===== src/rtl/fifo_wr_arbiter.sv =====
// rtl/fifo_wr_arbiter.sv - round-robin burst arbiter sharing the FIFO write port among producers
module fifo_wr_arbiter #(
    parameter int NUM_REQ   = 4,
    parameter int DATA_W    = 8,
    parameter int MAX_BURST = 4
) (
    input  logic                      clk_w,
    input  logic                      rst,
    input  logic [NUM_REQ-1:0]        req_valid,
    input  logic [NUM_REQ*DATA_W-1:0] req_data,
    output logic [NUM_REQ-1:0]        req_ready,
    input  logic                      buf_full,
    output logic                      wr_en,
    output logic [DATA_W-1:0]         buf_in,
    output logic [NUM_REQ-1:0]        grant,
    output logic                      busy,
    output logic [15:0]               wr_count
);

    localparam int IDX_W = (NUM_REQ > 1) ? $clog2(NUM_REQ) : 1;
    localparam logic [3:0] LAST_BEAT = 4'(MAX_BURST - 1);
    localparam logic [NUM_REQ-1:0] ONE = {{(NUM_REQ-1){1'b0}}, 1'b1};

    typedef enum logic {
        IDLE,
        GRANT
    } state_t;

    state_t           state;
    logic [IDX_W-1:0] rr_ptr;
    logic [3:0]       beat_cnt;
    logic [IDX_W-1:0] g_idx;
    logic [IDX_W-1:0] pick_idx;
    logic [IDX_W-1:0] pick_next;
    logic [IDX_W-1:0] scan_idx;
    logic             pick_found;
    logic             g_valid;
    logic             xfer;
    logic             release_now;

    always_comb begin
        g_idx = '0;
        for (int i = 0; i < NUM_REQ; i++) begin
            if (grant[i]) begin
                g_idx = IDX_W'(i);
            end
        end
    end

    // Write port follows the granted producer with no register stage, so buf_full
    // and rst gate the handshake in the same cycle.
    assign g_valid     = |(grant & req_valid);
    assign xfer        = (state == GRANT) && g_valid && !buf_full && !rst;
    assign wr_en       = xfer;
    assign req_ready   = (buf_full || rst) ? '0 : grant;
    assign buf_in      = (state == GRANT) ? req_data[g_idx*DATA_W +: DATA_W] : '0;
    assign busy        = (state == GRANT);
    assign release_now = (xfer && (beat_cnt == LAST_BEAT)) || !g_valid;

    // Scan starts at rr_ptr, which already points past the last granted producer.
    always_comb begin
        pick_found = 1'b0;
        pick_idx   = '0;
        scan_idx   = '0;
        for (int k = 0; k < NUM_REQ; k++) begin
            scan_idx = IDX_W'((int'(rr_ptr) + k) % NUM_REQ);
            if (!pick_found && req_valid[scan_idx]) begin
                pick_found = 1'b1;
                pick_idx   = scan_idx;
            end
        end
        pick_next = (pick_idx == IDX_W'(NUM_REQ - 1)) ? '0 : pick_idx + 1'b1;
    end

    always_ff @(posedge clk_w) begin
        if (rst) begin
            state    <= IDLE;
            grant    <= '0;
            rr_ptr   <= '0;
            beat_cnt <= '0;
            wr_count <= '0;
        end else begin
            if (xfer) begin
                wr_count <= wr_count + 16'd1;
                beat_cnt <= beat_cnt + 4'd1;
            end
            if (state == IDLE || release_now) begin
                beat_cnt <= '0;
                if (pick_found) begin
                    state  <= GRANT;
                    grant  <= ONE << pick_idx;
                    rr_ptr <= pick_next;
                end else begin
                    state <= IDLE;
                    grant <= '0;
                end
            end
        end
    end

endmodule


===== config.mk =====
export PLATFORM = asap7
export DESIGN_NAME = fifo_wr_arbiter
export DESIGN_NICKNAME = d
export VERILOG_FILES = /design/src/rtl/fifo_wr_arbiter.sv
export SDC_FILE = /design/constraint.sdc
export NUM_CORES = 1
export LEC_CHECK = 0
export BUFFER_PORTS_ARGS = -buffer_cell BUFx4_ASAP7_75t_R
export CORE_MARGIN = 1.2
export CORE_UTILIZATION = 30
export CORNER = WC
export CTS_BUF_LIST = BUFx8_ASAP7_75t_R
export CTS_CLUSTER_SIZE = 28
export DETAILED_ROUTE_END_ITERATION = 8
export PLACE_DENSITY_LB_ADDON = 0.1
export SETUP_SLACK_MARGIN = 10.0
export SYNTH_ARGS = -nofsm -noshare
export SYNTH_HDL_FRONTEND = slang
export SYNTH_SLANG_ARGS = --single-unit

===== constraint.sdc =====
# times in ps, capacitances in fF
create_clock -name clk_w -period 485 [get_ports clk_w]
set_input_delay 72.75 -clock clk_w [delete_from_list [all_inputs] [get_ports clk_w]]
set_output_delay 72.75 -clock clk_w [all_outputs]
set_load 2 [all_outputs]

==> flow_summary.html, run 1 <==
<table>
<tr><th>Metric</th><th>Value</th></tr>
<tr><th colspan="2">Timing</th></tr>
<tr><td>Post-layout worst setup margin</td><td>25.8 ps</td></tr>
<tr><td>Tcrit/Tclk final</td><td>~95%</td></tr>
<tr><td>Setup repair after global routing missed its margin</td><td>no</td></tr>
<tr><td>Period minus WS final</td><td>459 ps</td></tr>
<tr><td>Slew at the pin closest to its max-slew limit</td><td>around 140 ps</td></tr>
<tr><td>F_max</td><td>~2200 MHz</td></tr>
<tr><td>Max transition margin</td><td>between 50 and 60%</td></tr>
<tr><td>TNS Setup</td><td>0 ps</td></tr>
<tr><td>Hold violation total from the final report</td><td>0</td></tr>
<tr><td>Max Transition Viols Final</td><td>0</td></tr>
<tr><td>Clock skew</td><td>between 3 and 4 ps</td></tr>
<tr><td>Hold_ws</td><td>56.2 ps</td></tr>
<tr><td>Final count of negative-setup-slack endpoints</td><td>0</td></tr>
<tr><th colspan="2">CTS</th></tr>
<tr><td>Clock sink count</td><td>27</td></tr>
<tr><td>Number of buffers inserted during clock tree synthesis</td><td>3</td></tr>
<tr><td>H-tree levels</td><td>1</td></tr>
<tr><td>CTS tree</td><td>done</td></tr>
<tr><td>Clock Latency Late Sink</td><td>~67 ps</td></tr>
<tr><td>Worst-path clk slew</td><td>around 30 ps</td></tr>
<tr><td>CTS Hold Bufs</td><td>0</td></tr>
<tr><td>Max Root-Sink Buffers</td><td>2</td></tr>
<tr><td>Root Driver</td><td>BUFx8_ASAP7_75t_R</td></tr>
<tr><th colspan="2">Logic synthesis</th></tr>
<tr><td>Fraction of post-synthesis cell area in the top cell type by area</td><td>29.3%</td></tr>
<tr><td>Xor and xnor fraction of the mapped netlist area</td><td>under 10%</td></tr>
<tr><td>Simple-gate share of the synthesized area</td><td>25.8%</td></tr>
<tr><td>Ranking of synthesized cells by area</td><td>DFFHQNx1_ASAP7_75t_R 29%, AND2x2_ASAP7_75t_R 7.8%, INVx1_ASAP7_75t_R 6.8%</td></tr>
<tr><td>Mapped cell area</td><td>roughly 27 sq um</td></tr>
<tr><td>Proportion of synthesized chip area in sequential cells</td><td>just under 30%</td></tr>
<tr><td>Area share of fa/ha/maj cells after synthesis</td><td>0%</td></tr>
<tr><td>Distinct cell type count of the synthesized netlist</td><td>32</td></tr>
<tr><td>Yosys reg bits</td><td>27</td></tr>
<tr><td>Number of warning messages in the yosys log</td><td>1</td></tr>
<tr><td>Post-synthesis cell type with the largest combined area</td><td>DFFHQNx1_ASAP7_75t_R</td></tr>
<tr><td>Dominant combinational cell family by area after synthesis</td><td>compound AO/OA/AOI/OAI gates</td></tr>
<tr><td>Compound-Gate Fraction of Synth Area</td><td>about 30%</td></tr>
<tr><td>Gate count of the mapped netlist</td><td>226</td></tr>
<tr><td>Post-Syn Nets</td><td>between 200 and 300</td></tr>
<tr><td>Mean area per synthesized cell</td><td>between 0.1 and 0.15 sq um</td></tr>
<tr><th colspan="2">Finish</th></tr>
<tr><td>Antenna cells</td><td>0</td></tr>
<tr><td>Final net count</td><td>around 350</td></tr>
<tr><td>Area overhead of the layout relative to synthesis</td><td>38.1%</td></tr>
<tr><td>Finished layout cell area</td><td>around 37 sq um</td></tr>
<tr><td>Leading cell type in the layout, fill and taps excluded</td><td>BUFx4_ASAP7_75t_R</td></tr>
<tr><td>Highest-count cells in the layout ignoring fill and taps</td><td>72 x BUFx4_ASAP7_75t_R, 42 x INVx1_ASAP7_75t_R, 27 x DFFHQNx1_ASAP7_75t_R</td></tr>
<tr><td>Share of final-layout standard cells stronger than drive strength 1</td><td>roughly 50%</td></tr>
<tr><td>Filler cells</td><td>roughly 450</td></tr>
<tr><th colspan="2">Route</th></tr>
<tr><td>DR DRC count</td><td>0</td></tr>
<tr><td>Routed vias/inst</td><td>~6</td></tr>
<tr><td>Count of vias placed by the detailed router</td><td>~2200</td></tr>
<tr><td>Routed Wire Length</td><td>about 630 um</td></tr>
<tr><td>M3 wirelength from detailed routing</td><td>255 um</td></tr>
<tr><td>M4 wirelength from detailed routing</td><td>69 um</td></tr>
<tr><td>Routed wirelength normalized by instance count</td><td>roughly 1.7 um</td></tr>
<tr><td>Detailed Routing Iterations Pass 1</td><td>3</td></tr>
<tr><td>Antenna violation net count after detailed routing</td><td>0</td></tr>
<tr><td>Wl on M2</td><td>between 200 and 300 um</td></tr>
<tr><td>First DRT Iteration DRCs</td><td>33</td></tr>
<tr><th colspan="2">Setup path</th></tr>
<tr><td>Critical path buffers and inverters</td><td>2</td></tr>
<tr><td>Data required time at the worst endpoint</td><td>412 ps</td></tr>
<tr><td>Start-to-end type of the worst setup path</td><td>register to output port</td></tr>
<tr><td>Capture point of the worst reg-to-reg path</td><td>wr_count[11]$_SDFFE_PP0P_</td></tr>
<tr><td>Master of the slowest instance on the critical path</td><td>DFFHQNx1_ASAP7_75t_R</td></tr>
<tr><td>Sort of element at the end of the critical path</td><td>output port</td></tr>
<tr><td>Arrival time at the worst endpoint</td><td>around 390 ps</td></tr>
<tr><td>Delay of the slowest critical-path stage</td><td>about 95 ps</td></tr>
<tr><td>Start of the worst register-to-register path</td><td>wr_count[3]$_SDFFE_PP0P_</td></tr>
<tr><td>Critical path, cell by cell</td><td>BUFx2, NAND2x2, OA222x2, NOR2x1, BUFx4</td></tr>
<tr><td>Cell family with most CP delay</td><td>buffers and inverters</td></tr>
<tr><td>Register-to-register setup slack</td><td>46 ps</td></tr>
<tr><td>Number of cells traversed by the worst register-to-register path</td><td>5</td></tr>
<tr><td>Maximum net fanout on the critical path</td><td>9</td></tr>
<tr><td>Startpoint of the worst setup timing path</td><td>grant[3]$_SDFFE_PP0P_</td></tr>
<tr><td>Startpoint type of the worst setup path</td><td>register</td></tr>
<tr><th colspan="2">Global routing</th></tr>
<tr><td>Number of global-route vias before repair</td><td>between 2000 and 2500</td></tr>
<tr><td>Global route overflow</td><td>0</td></tr>
<tr><td>Combined global-route utilization of all metal layers</td><td>5.35%</td></tr>
<tr><td>Wire length of the first global-routing pass</td><td>977 um</td></tr>
<tr><td>Largest net degree at the start of global routing</td><td>18</td></tr>
<tr><th colspan="2">Min path</th></tr>
<tr><td>Min-Delay Path Class</td><td>input port to register</td></tr>
<tr><td>Hold path cells</td><td>3</td></tr>
<tr><td>Endpoint of the worst hold-timing path</td><td>beat_cnt[1]$_SDFFE_PP0P_</td></tr>
<tr><td>Beginning of the worst hold path</td><td>buf_full</td></tr>
<tr><th colspan="2">Floorplanning</th></tr>
<tr><td>Width of the die</td><td>approximately 12 um</td></tr>
<tr><td>Height of the die</td><td>11.9 um</td></tr>
<tr><td>I/O pin count</td><td>73</td></tr>
<tr><td>Full die area</td><td>approximately 140 sq um</td></tr>
<tr><td>Initial core utilization</td><td>31.2%</td></tr>
<tr><td>Row count</td><td>34</td></tr>
<tr><td>Core Region</td><td>86.3 sq um</td></tr>
<tr><th colspan="2">Power</th></tr>
<tr><td>P_leak</td><td>roughly 520 nW</td></tr>
<tr><td>Total power divided by cell area</td><td>4380 mW/mm^2</td></tr>
<tr><td>Peak supply drop</td><td>approximately 1.6 mV</td></tr>
<tr><th colspan="2">Placed design</th></tr>
<tr><td>Cell area after placement</td><td>35.9 sq um</td></tr>
<tr><td>IO buf count</td><td>between 70 and 80</td></tr>
<tr><td>Worst slack at placement</td><td>roughly 35 ps</td></tr>
<tr><td>Global placer's final weighted congestion</td><td>0.528</td></tr>
<tr><td>DP HPWL</td><td>503 um</td></tr>
<tr><th colspan="2">Status</th></tr>
<tr><td>Result of the run</td><td>completed</td></tr>
<tr><th colspan="2">Flow run</th></tr>
<tr><td>Number of max-cap violations</td><td>0</td></tr>
</table>
[how the worst max path moves through the flow]
stage,endpoint,slack [ps],cells past startpoint
4_1_cts,wr_en,7,5
6_report,buf_in[0],26,5
2_1_floorplan,beat_cnt[2]$_SDFFE_PP0P_,52,6
5_1_grt,buf_in[0],11,5
3_3_place_gp,wr_count[11]$_SDFFE_PP0P_,37,6
3_5_place_dp,wr_count[11]$_SDFFE_PP0P_,35,6
[sequential cells by signal, summed over array words and instances (netlist names)]
register / flops
grant: 4
beat_cnt: 4
rr_ptr: 2
wr_count: 16
busy: 1
[per-stage QoR]
step	utilization, %	cells	total power [mW]
after floorplan	-	226	0.107
after global placement	41.6	363	0.127
after detailed placement	41.6	363	0.127
after CTS	42.5	368	0.162
after global routing	43.0	374	0.169
final	43.0	374	0.163
[power by group]
| part | internal (mW) | leakage [nW] | switching (mW) | total [mW] |
|---|---|---|---|---|
| clock network | 0.0179 | 12.0 | 0.0179 | 0.0358 |
| logic | 0.0371 | 443 | 0.0305 | 0.0680 |
| registers | 0.0565 | 69.7 | 0.00227 | 0.0589 |
| total | 0.111 | 525 | 0.0506 | 0.163 |
[per-layer routing]
metal | share of wire [%] | global-route usage [%] | up-vias
M4 | 11 | 1.91 | 34
M3 | 41 | 9.37 | 107
M2 | 42 | 13.1 | 1116
M6 | 0 | 0 | 0
M7 | 0 | 0 | -
M5 | 5.6 | 1.82 | 0
M1 | - | - | 929
[repair_timing]
| item | 4_1_cts | 5_1_grt |
|---|---|---|
| resized for setup | 1 | 0 |
| setup buffers | 1 | 6 |
| pin swaps | 1 | 2 |
| endpoints found under the setup margin | 9 | 6 |
| cloned | 0 | 0 |
[area by class of cell]
class / instances / area [sq um] / area share (%)
multi-input cells: 142 / 16.1 / 43.4
repair buffers: 86 / 8.38 / 22.6
flip-flops and latches: 27 / 7.87 / 21.2
inverters: 47 / 2.14 / 5.77
well taps: 68 / 1.98 / 5.34
clock buffers: 3 / 0.525 / 1.41
clock inverters: 1 / 0.117 / 0.314
[worst reg2reg max path, stage by stage, from the launching register on]
cell	delay, ps
DFFHQNx1_ASAP7_75t_R	99
OR4x1_ASAP7_75t_R	65
OR4x1_ASAP7_75t_R	82
AO211x2_ASAP7_75t_R	67
OR5x1_ASAP7_75t_R	82
AOI221x1_ASAP7_75t_R	23
[cell usage after synthesis]
master,instances
INVx1_ASAP7_75t_R,42
DFFHQNx1_ASAP7_75t_R,27
AND2x2_ASAP7_75t_R,24
AOI21x1_ASAP7_75t_R,12
NOR2x1_ASAP7_75t_R,12
AND3x1_ASAP7_75t_R,11
OR3x1_ASAP7_75t_R,11
AO21x1_ASAP7_75t_R,8
OA222x2_ASAP7_75t_R,8
BUFx2_ASAP7_75t_R,7
OAI21x1_ASAP7_75t_R,7
NAND2x1_ASAP7_75t_R,6
OA211x2_ASAP7_75t_R,5
OA21x2_ASAP7_75t_R,5
XNOR2x2_ASAP7_75t_R,5
AOI211x1_ASAP7_75t_R,4
INVx2_ASAP7_75t_R,4
OR4x1_ASAP7_75t_R,4
AO211x2_ASAP7_75t_R,3
AOI221x1_ASAP7_75t_R,3
OR5x1_ASAP7_75t_R,3
AO221x1_ASAP7_75t_R,2
AOI22x1_ASAP7_75t_R,2
OR2x2_ASAP7_75t_R,2
OR2x4_ASAP7_75t_R,2
BUFx3_ASAP7_75t_R,1
BUFx4f_ASAP7_75t_R,1
BUFx5_ASAP7_75t_R,1
INVx3_ASAP7_75t_R,1
NOR3x1_ASAP7_75t_R,1
OA22x2_ASAP7_75t_R,1
XOR2x2_ASAP7_75t_R,1
[cell families after synthesis]
kind of cell    count (synthesis)
buf+inv                        57
xor+xnor                        6
compound gates                 60
simple gates                   76
flops                          27
(Power assumes the default switching activity.)
==> run 2, diff against run 1 <==
CORE_UTILIZATION = 45   (was 30)
SETUP_SLACK_MARGIN = unset   (was 10.0)
==> run 2 against run 1 <==
Wire length decreased by 9.0%. Non-clock buffer count decreased by 3. Worst setup slack got worse by 8.7 ps. Sequential share of layout area increased by 0.37 points. Total power decreased by 2.5%. Global-route usage increased by 1.4 points. Clock power decreased by 8.4%. Largest cell class unchanged.
==> flow_summary.html, run 2 (synthesis results as in run 1) <==
<table>
<tr><th>Metric</th><th>Value</th></tr>
<tr><th colspan="2">Setup path</th></tr>
<tr><td>Arrival time at the worst endpoint</td><td>395 ps (+9 ps)</td></tr>
<tr><td>Sort of element at the end of the critical path</td><td>output port</td></tr>
<tr><td>Number of cells traversed by the worst register-to-register path</td><td>5 (unchanged)</td></tr>
<tr><td>Capture point of the worst reg-to-reg path</td><td>wr_count[11]$_SDFFE_PP0P_</td></tr>
<tr><td>Start-to-end type of the worst setup path</td><td>register to output port</td></tr>
<tr><td>Startpoint type of the worst setup path</td><td>register</td></tr>
<tr><td>Data required time at the worst endpoint</td><td>412 ps (about the same)</td></tr>
<tr><td>Start of the worst register-to-register path</td><td>wr_count[3]$_SDFFE_PP0P_</td></tr>
<tr><td>Maximum net fanout on the critical path</td><td>8 (-1)</td></tr>
<tr><td>Critical path, cell by cell</td><td>INVx2, AOI22x1, AO211x2, INVx3, BUFx4</td></tr>
<tr><td>Register-to-register setup slack</td><td>45 ps (about the same)</td></tr>
<tr><td>Master of the slowest instance on the critical path</td><td>DFFHQNx1_ASAP7_75t_R</td></tr>
<tr><td>Delay of the slowest critical-path stage</td><td>90 ps (-5 ps)</td></tr>
<tr><th colspan="2">Route</th></tr>
<tr><td>Antenna violation net count after detailed routing</td><td>0 (unchanged)</td></tr>
<tr><td>Detailed Routing Iterations Pass 1</td><td>4 (+1)</td></tr>
<tr><td>Routed wirelength normalized by instance count</td><td>1.58 um (-5.2%)</td></tr>
<tr><td>M3 wirelength from detailed routing</td><td>248 um (-2.7%)</td></tr>
<tr><td>M4 wirelength from detailed routing</td><td>63 um (-8.7%)</td></tr>
<tr><td>DR DRC count</td><td>0 (unchanged)</td></tr>
<tr><td>First DRT Iteration DRCs</td><td>42 (+27%)</td></tr>
<tr><td>Wl on M2</td><td>188 um (-29%)</td></tr>
<tr><td>Routed Wire Length</td><td>569 um (-9.0%)</td></tr>
<tr><td>Routed vias/inst</td><td>6.37 (+9.0%)</td></tr>
<tr><td>Count of vias placed by the detailed router</td><td>2287 (+4.6%)</td></tr>
<tr><th colspan="2">Finish</th></tr>
<tr><td>Number of flip-flops under the largest register name</td><td>16 (unchanged)</td></tr>
<tr><td>Area overhead of the layout relative to synthesis</td><td>35.7%</td></tr>
<tr><td>Leading cell type in the layout, fill and taps excluded</td><td>BUFx4_ASAP7_75t_R</td></tr>
<tr><td>Final net count</td><td>343 (-0.87%)</td></tr>
<tr><td>Antenna cells</td><td>0 (unchanged)</td></tr>
<tr><td>Share of final-layout standard cells stronger than drive strength 1</td><td>49.2% (-0.50 points)</td></tr>
<tr><td>Largest registers in the final layout</td><td>wr_count (16), beat_cnt (4), grant (4)</td></tr>
<tr><td>Register with the highest flop count</td><td>wr_count</td></tr>
<tr><td>Highest-count cells in the layout ignoring fill and taps</td><td>72 x BUFx4_ASAP7_75t_R, 42 x INVx1_ASAP7_75t_R, 27 x DFFHQNx1_ASAP7_75t_R</td></tr>
<tr><th colspan="2">Timing</th></tr>
<tr><td>F_max</td><td>2140 MHz (-1.9%)</td></tr>
<tr><td>Tcrit/Tclk final</td><td>96.5% (+1.8 points)</td></tr>
<tr><td>Max Transition Viols Final</td><td>0 (unchanged)</td></tr>
<tr><td>Period minus WS final</td><td>468 ps (+8.71 ps)</td></tr>
<tr><td>Setup repair after global routing missed its margin</td><td>no</td></tr>
<tr><td>Final count of negative-setup-slack endpoints</td><td>0 (unchanged)</td></tr>
<tr><td>Hold_ws</td><td>56.9 ps (+0.689 ps)</td></tr>
<tr><td>TNS Setup</td><td>0 ps (unchanged)</td></tr>
<tr><td>Slew at the pin closest to its max-slew limit</td><td>144 ps (+6.43 ps)</td></tr>
<tr><td>Hold violation total from the final report</td><td>0 (unchanged)</td></tr>
<tr><td>Clock skew</td><td>3.06 ps (-0.475 ps)</td></tr>
<tr><td>Max transition margin</td><td>54.9% (-2.0 points)</td></tr>
<tr><th colspan="2">Flow run</th></tr>
<tr><td>Number of max-cap violations</td><td>0 (unchanged)</td></tr>
<tr><th colspan="2">CTS</th></tr>
<tr><td>H-tree levels</td><td>1 (unchanged)</td></tr>
<tr><td>Root Driver</td><td>BUFx8_ASAP7_75t_R</td></tr>
<tr><td>CTS Hold Bufs</td><td>0 (unchanged)</td></tr>
<tr><td>Clock Latency Late Sink</td><td>65 ps (about the same)</td></tr>
<tr><td>Clock sink count</td><td>27 (unchanged)</td></tr>
<tr><td>Max Root-Sink Buffers</td><td>2 (unchanged)</td></tr>
<tr><td>Number of buffers inserted during clock tree synthesis</td><td>3 (unchanged)</td></tr>
<tr><td>Worst-path clk slew</td><td>27 ps (-3 ps)</td></tr>
<tr><td>CTS tree</td><td>done</td></tr>
<tr><th colspan="2">Floorplanning</th></tr>
<tr><td>Initial core utilization</td><td>46.4% (+15 points)</td></tr>
<tr><td>Width of the die</td><td>10.1 um (-15%)</td></tr>
<tr><td>Core Region</td><td>58.0 sq um (-33%)</td></tr>
<tr><td>Height of the die</td><td>10.1 um (-15%)</td></tr>
<tr><td>Row count</td><td>28 (-18%)</td></tr>
<tr><td>Full die area</td><td>103 sq um (-27%)</td></tr>
<tr><td>I/O pin count</td><td>73 (unchanged)</td></tr>
<tr><th colspan="2">Global routing</th></tr>
<tr><td>Largest net degree at the start of global routing</td><td>16 (-2)</td></tr>
<tr><td>Combined global-route utilization of all metal layers</td><td>6.79% (+1.4 points)</td></tr>
<tr><td>Global route overflow</td><td>0 (unchanged)</td></tr>
<tr><td>Number of global-route vias before repair</td><td>2145 (+4.9%)</td></tr>
<tr><td>Wire length of the first global-routing pass</td><td>902 um (-7.7%)</td></tr>
<tr><th colspan="2">Min path</th></tr>
<tr><td>Beginning of the worst hold path</td><td>buf_full</td></tr>
<tr><td>Hold path cells</td><td>3 (unchanged)</td></tr>
<tr><td>Min-Delay Path Class</td><td>input port to register</td></tr>
<tr><td>Endpoint of the worst hold-timing path</td><td>beat_cnt[1]$_SDFFE_PP0P_</td></tr>
<tr><th colspan="2">Power</th></tr>
<tr><td>Switching power as a share of total power</td><td>30.4% (-0.76 points)</td></tr>
<tr><td>Total power divided by cell area</td><td>4350 mW/mm^2 (-0.81%)</td></tr>
<tr><td>Clock power share</td><td>20.7% (-1.3 points)</td></tr>
<tr><td>Combinational share of power</td><td>42.0% (+0.2 points)</td></tr>
<tr><td>Final total power</td><td>0.159 mW (-2.5%)</td></tr>
<tr><td>Net switching component of the power</td><td>0.0482 mW (-4.9%)</td></tr>
<tr><td>Internal power component</td><td>0.110 mW (-1.4%)</td></tr>
<tr><td>Peak supply drop</td><td>1.41 mV (-11%)</td></tr>
<tr><td>P_leak</td><td>519 nW (-1.1%)</td></tr>
<tr><td>Fraction of power consumed by sequential logic</td><td>37.3% (+1.1 points)</td></tr>
<tr><th colspan="2">Placed design</th></tr>
<tr><td>IO buf count</td><td>72 (unchanged)</td></tr>
<tr><td>DP HPWL</td><td>466 um (-7.3%)</td></tr>
<tr><td>Global placer's final weighted congestion</td><td>0.542 (+2.6%)</td></tr>
<tr><th colspan="2">Status</th></tr>
<tr><td>Result of the run</td><td>completed</td></tr>
</table>
==> run 2: layout make-up <==
class / instances / area, sq um
multi-input cells: 142 / 16.1
clock buffers: 3 / 0.525
flip-flops and latches: 27 / 7.87
repair buffers: 83 / 8.15
fillers: 348 / 21.5
inverters: 47 / 2.14
clock inverters: 1 / 0.0583
well taps: 56 / 1.63
==> run 2: routing by layer <==
layer	vias to the layer above	part of all wire (%)	global-route usage, %
M3	134	44	12.9
M2	1162	33	13.2
M5	0	12	4.36
M7	-	0	0
M4	68	11	2.98
M1	923	-	-
M6	0	0	0
==> run 2: worst max path at each step <==
stage | startpoint | endpoint | slack (ps)
4_1_cts | grant[3]$_SDFFE_PP0P_ | buf_in[6] | 3
5_1_grt | grant[2]$_SDFFE_PP0P_ | wr_en | 4
2_1_floorplan | grant[1]$_SDFFE_PP0P_ | beat_cnt[2]$_SDFFE_PP0P_ | 52
3_3_place_gp | buf_full | wr_count[11]$_SDFFE_PP0P_ | 42
6_report | grant[2]$_SDFFE_PP0P_ | wr_en | 17
3_5_place_dp | buf_full | wr_count[11]$_SDFFE_PP0P_ | 38
==> run 2: timing repair <==
action | 4_1_cts | 5_1_grt
setup buffers | 1 | 3
pin swaps | 1 | 1
resized for setup | 0 | 1
setup endpoints to repair | 1 | 9
cloned | 0 | 0
==> run 2: worst max-delay path, delay by kind of cell, from the launching register on <==
kind,cells,cell delay [ps]
AOI/OAI and AO/OA,2,140
buffers and inverters,3,97
DFF,1,90
==> run 2: power by group through the flow <==
| stage | clock network [mW] | logic, mW | registers (mW) |
|---|---|---|---|
| 3_5_place_dp | 0 | 0.0653 | 0.0611 |
| 4_1_cts | 0.0334 | 0.0656 | 0.0592 |
| 3_3_place_gp | 0 | 0.0651 | 0.0611 |
| 6_report | 0.0328 | 0.0665 | 0.0592 |
| 5_1_grt | 0.0344 | 0.0699 | 0.0594 |
| 2_1_floorplan | 0 | 0.0459 | 0.0612 |
==> run 2: stage by stage <==
stage	worst slack (ps)	cells	instance area, sq um	utilization [%]
floorplan	51.6	226	26.9	-
global placement	41.7	351	35.5	61.3
detailed placement	38.1	351	35.5	61.3
CTS	2.79	356	36.2	62.4
global route	3.59	359	36.5	62.9
finish	17.1	359	36.5	62.9
==> run 3, diff against run 2 <==
BUFFER_PORTS_ARGS = -buffer_cell BUFx2_ASAP7_75t_R   (was -buffer_cell BUFx4_ASAP7_75t_R)
==> run 3 against run 2 <==
Combinational power decreased by 7.4%. Register-to-register slack improved by 3 ps. Non-clock buffer count grew 1. Sequential share of layout area is 1.2 points higher. Count of clock-buffer cells in the layout did not move. First-iteration DRC count unchanged. Clock skew rose by 0.17 ps. Fmax up 2.7%. Wire length fell by 1.8%. Design area down 5.4%. Total power down 3.3%. Utilization is 3.4 points lower. Critical path type unchanged.
==> flow_summary.html, run 3 (synthesis results as in run 1) <==
<table>
<tr><th>Metric</th><th>Value</th></tr>
<tr><th colspan="2">Status</th></tr>
<tr><td>Result of the run</td><td>completed</td></tr>
<tr><th colspan="2">Finish</th></tr>
<tr><td>Finished layout cell area</td><td>34.5 sq um (-5.4%)</td></tr>
<tr><td>Antenna cells</td><td>0 (unchanged)</td></tr>
<tr><td>Final net count</td><td>344 (+0.29%)</td></tr>
<tr><td>Number of flip-flops under the largest register name</td><td>16 (unchanged)</td></tr>
<tr><td>Register with the highest flop count</td><td>wr_count</td></tr>
<tr><td>Share of final-layout standard cells stronger than drive strength 1</td><td>49.3% (+0.17 points)</td></tr>
<tr><td>Largest registers in the final layout</td><td>wr_count (16), beat_cnt (4), grant (4)</td></tr>
<tr><td>Filler cells</td><td>345 (-0.86%)</td></tr>
<tr><td>Area overhead of the layout relative to synthesis</td><td>28.3%</td></tr>
<tr><td>Leading cell type in the layout, fill and taps excluded</td><td>BUFx2_ASAP7_75t_R</td></tr>
<tr><td>Highest-count cells in the layout ignoring fill and taps</td><td>84 x BUFx2_ASAP7_75t_R, 43 x INVx1_ASAP7_75t_R, 27 x DFFHQNx1_ASAP7_75t_R</td></tr>
<tr><th colspan="2">Setup path</th></tr>
<tr><td>Maximum net fanout on the critical path</td><td>8 (unchanged)</td></tr>
<tr><td>Arrival time at the worst endpoint</td><td>383 ps (-12 ps)</td></tr>
<tr><td>Startpoint type of the worst setup path</td><td>register</td></tr>
<tr><td>Start-to-end type of the worst setup path</td><td>register to output port</td></tr>
<tr><td>Data required time at the worst endpoint</td><td>412 ps (about the same)</td></tr>
<tr><td>Sort of element at the end of the critical path</td><td>output port</td></tr>
<tr><th colspan="2">Route</th></tr>
<tr><td>Antenna violation net count after detailed routing</td><td>0 (unchanged)</td></tr>
<tr><td>First DRT Iteration DRCs</td><td>42 (unchanged)</td></tr>
<tr><td>Detailed Routing Iterations Pass 1</td><td>3 (-1)</td></tr>
<tr><td>Count of vias placed by the detailed router</td><td>2226 (-2.7%)</td></tr>
<tr><td>Routed wirelength normalized by instance count</td><td>1.55 um (-2.0%)</td></tr>
<tr><td>Routed vias/inst</td><td>6.18 (-2.9%)</td></tr>
<tr><td>Routed Wire Length</td><td>559 um (-1.8%)</td></tr>
<tr><td>DR DRC count</td><td>0 (unchanged)</td></tr>
<tr><th colspan="2">Timing</th></tr>
<tr><td>TNS Setup</td><td>0 ps (unchanged)</td></tr>
<tr><td>Final count of negative-setup-slack endpoints</td><td>0 (unchanged)</td></tr>
<tr><td>Clock skew</td><td>3.22 ps (+0.167 ps)</td></tr>
<tr><td>Tcrit/Tclk final</td><td>93.9% (-2.5 points)</td></tr>
<tr><td>Max Transition Viols Final</td><td>0 (unchanged)</td></tr>
<tr><td>Setup repair after global routing missed its margin</td><td>no</td></tr>
<tr><td>Slew at the pin closest to its max-slew limit</td><td>145 ps (+0.177 ps)</td></tr>
<tr><td>Max transition margin</td><td>54.8% (-0.055 points)</td></tr>
<tr><td>F_max</td><td>2190 MHz (+2.7%)</td></tr>
<tr><td>Period minus WS final</td><td>456 ps (-12.3 ps)</td></tr>
<tr><td>Hold violation total from the final report</td><td>0 (unchanged)</td></tr>
<tr><th colspan="2">CTS</th></tr>
<tr><td>Clock Latency Late Sink</td><td>66 ps (about the same)</td></tr>
<tr><td>Root Driver</td><td>BUFx8_ASAP7_75t_R</td></tr>
<tr><td>Number of buffers inserted during clock tree synthesis</td><td>3 (unchanged)</td></tr>
<tr><td>H-tree levels</td><td>1 (unchanged)</td></tr>
<tr><td>Clock sink count</td><td>27 (unchanged)</td></tr>
<tr><td>Worst-path clk slew</td><td>27 ps (about the same)</td></tr>
<tr><td>Max Root-Sink Buffers</td><td>2 (unchanged)</td></tr>
<tr><td>CTS tree</td><td>done</td></tr>
<tr><th colspan="2">Min path</th></tr>
<tr><td>Min-Delay Path Class</td><td>input port to register</td></tr>
<tr><th colspan="2">Floorplanning</th></tr>
<tr><td>Width of the die</td><td>10.1 um (unchanged)</td></tr>
<tr><td>I/O pin count</td><td>73 (unchanged)</td></tr>
<tr><td>Full die area</td><td>103 sq um (unchanged)</td></tr>
<tr><td>Core Region</td><td>58.0 sq um (unchanged)</td></tr>
<tr><td>Row count</td><td>28 (unchanged)</td></tr>
<tr><td>Height of the die</td><td>10.1 um (unchanged)</td></tr>
<tr><td>Initial core utilization</td><td>46.4% (unchanged)</td></tr>
<tr><th colspan="2">Global routing</th></tr>
<tr><td>Largest net degree at the start of global routing</td><td>15 (-1)</td></tr>
<tr><td>Wire length of the first global-routing pass</td><td>881 um (-2.3%)</td></tr>
<tr><td>Global route overflow</td><td>0 (unchanged)</td></tr>
<tr><td>Combined global-route utilization of all metal layers</td><td>6.54% (-0.25 points)</td></tr>
<tr><td>Number of global-route vias before repair</td><td>2106 (-1.8%)</td></tr>
<tr><th colspan="2">Placed design</th></tr>
<tr><td>DP HPWL</td><td>456 um (-2.2%)</td></tr>
<tr><td>IO buf count</td><td>72 (unchanged)</td></tr>
<tr><td>Cell area after placement</td><td>33.4 sq um (-5.9%)</td></tr>
<tr><td>Global placer's final weighted congestion</td><td>0.526 (-3.0%)</td></tr>
<tr><th colspan="2">Power</th></tr>
<tr><td>Total power divided by cell area</td><td>4440 mW/mm^2 (+2.2%)</td></tr>
<tr><td>Switching power as a share of total power</td><td>31.5% (+1.1 points)</td></tr>
<tr><td>Peak supply drop</td><td>1.63 mV (+16%)</td></tr>
<tr><td>Net switching component of the power</td><td>0.0483 mW (+0.21%)</td></tr>
<tr><td>Combinational share of power</td><td>40.2% (-1.8 points)</td></tr>
<tr><td>P_leak</td><td>438 nW (-16%)</td></tr>
<tr><td>Fraction of power consumed by sequential logic</td><td>38.6% (+1.3 points)</td></tr>
<tr><td>Internal power component</td><td>0.105 mW (-4.8%)</td></tr>
<tr><td>Clock power share</td><td>21.3% (+0.6 points)</td></tr>
<tr><th colspan="2">Flow run</th></tr>
<tr><td>Number of max-cap violations</td><td>0 (unchanged)</td></tr>
</table>
-- run 3: cell count changes in the layout (fill, tap and decap cells not counted) --
cell                 delta
NAND2x1_ASAP7_75t_R     -1
BUFx4_ASAP7_75t_R      -72
NAND2x2_ASAP7_75t_R     +1
BUFx2_ASAP7_75t_R      +73
INVx1_ASAP7_75t_R       +1
INVx2_ASAP7_75t_R       -1
-- run 3: area by class of cell --
class	count	area (sq um)	share of cell area, %
Inverter	47	2.14	6.21
Multi-Input combinational cell	142	16.2	46.8
Sequential cell	27	7.87	22.8
Clock inverter	1	0.0437	0.127
Timing Repair Buffer	84	6.12	17.8
Clock buffer	3	0.525	1.52
Tap cell	56	1.63	4.73
-- run 3: power by group through the flow --
stage | sequential, mW | combinational [mW] | clock (mW)
6_report | 0.0591 | 0.0616 | 0.0326
5_1_grt | 0.0593 | 0.0647 | 0.0346
4_1_cts | 0.0590 | 0.0601 | 0.0328
3_5_place_dp | 0.0609 | 0.0599 | 0
3_3_place_gp | 0.0609 | 0.0598 | 0
2_1_floorplan | 0.0612 | 0.0459 | 0
-- run 3: metrics by stage --
| step | hold slack [ps] | instances | utilization, % | power [mW] | worst slack (ps) |
|---|---|---|---|---|---|
| 2_1_floorplan | 86.1 | 226 | - | 0.107 | 51.6 |
| 3_3_place_gp | 89.4 | 351 | 57.7 | 0.121 | 46.6 |
| 3_5_place_dp | 92.2 | 351 | 57.7 | 0.121 | 43.6 |
| 4_1_cts | 57.0 | 355 | 58.7 | 0.152 | 2.96 |
| 5_1_grt | 56.8 | 360 | 59.5 | 0.159 | 12.2 |
| 6_report | 57.5 | 360 | 59.5 | 0.153 | 29.4 |
-- run 3: critical path, stage by stage (launching register included) --
cell and delay, ps:
DFFHQNx1_ASAP7_75t_R 87, INVx2_ASAP7_75t_R 24, AOI22x1_ASAP7_75t_R 64, AO211x2_ASAP7_75t_R 81, INVx3_ASAP7_75t_R 23, BUFx2_ASAP7_75t_R 37
-- run 3: timing repair --
item,in CTS,in global routing
setup buffers,0,5
hold buffers,0,0
resized for setup,0,2
endpoints found under the setup margin,0,2
-- run 3: routing by layer --
layer	global-route usage, %	wire (um)
M7	0	0
M3	13.2	261
M6	0	0
M2	12.9	198
M4	2.82	50
M5	2.85	48
-- run 3: worst paths after layout --
path	start	cells after the start	endpoint	slack, ps
max reg2reg	wr_count[3]$_SDFFE_PP0P_	5	wr_count[11]$_SDFFE_PP0P_	48
min reg2reg	wr_count[11]$_SDFFE_PP0P_	1	wr_count[11]$_SDFFE_PP0P_	92
min	buf_full	3	beat_cnt[1]$_SDFFE_PP0P_	58
max	grant[3]$_SDFFE_PP0P_	5	wr_en	29
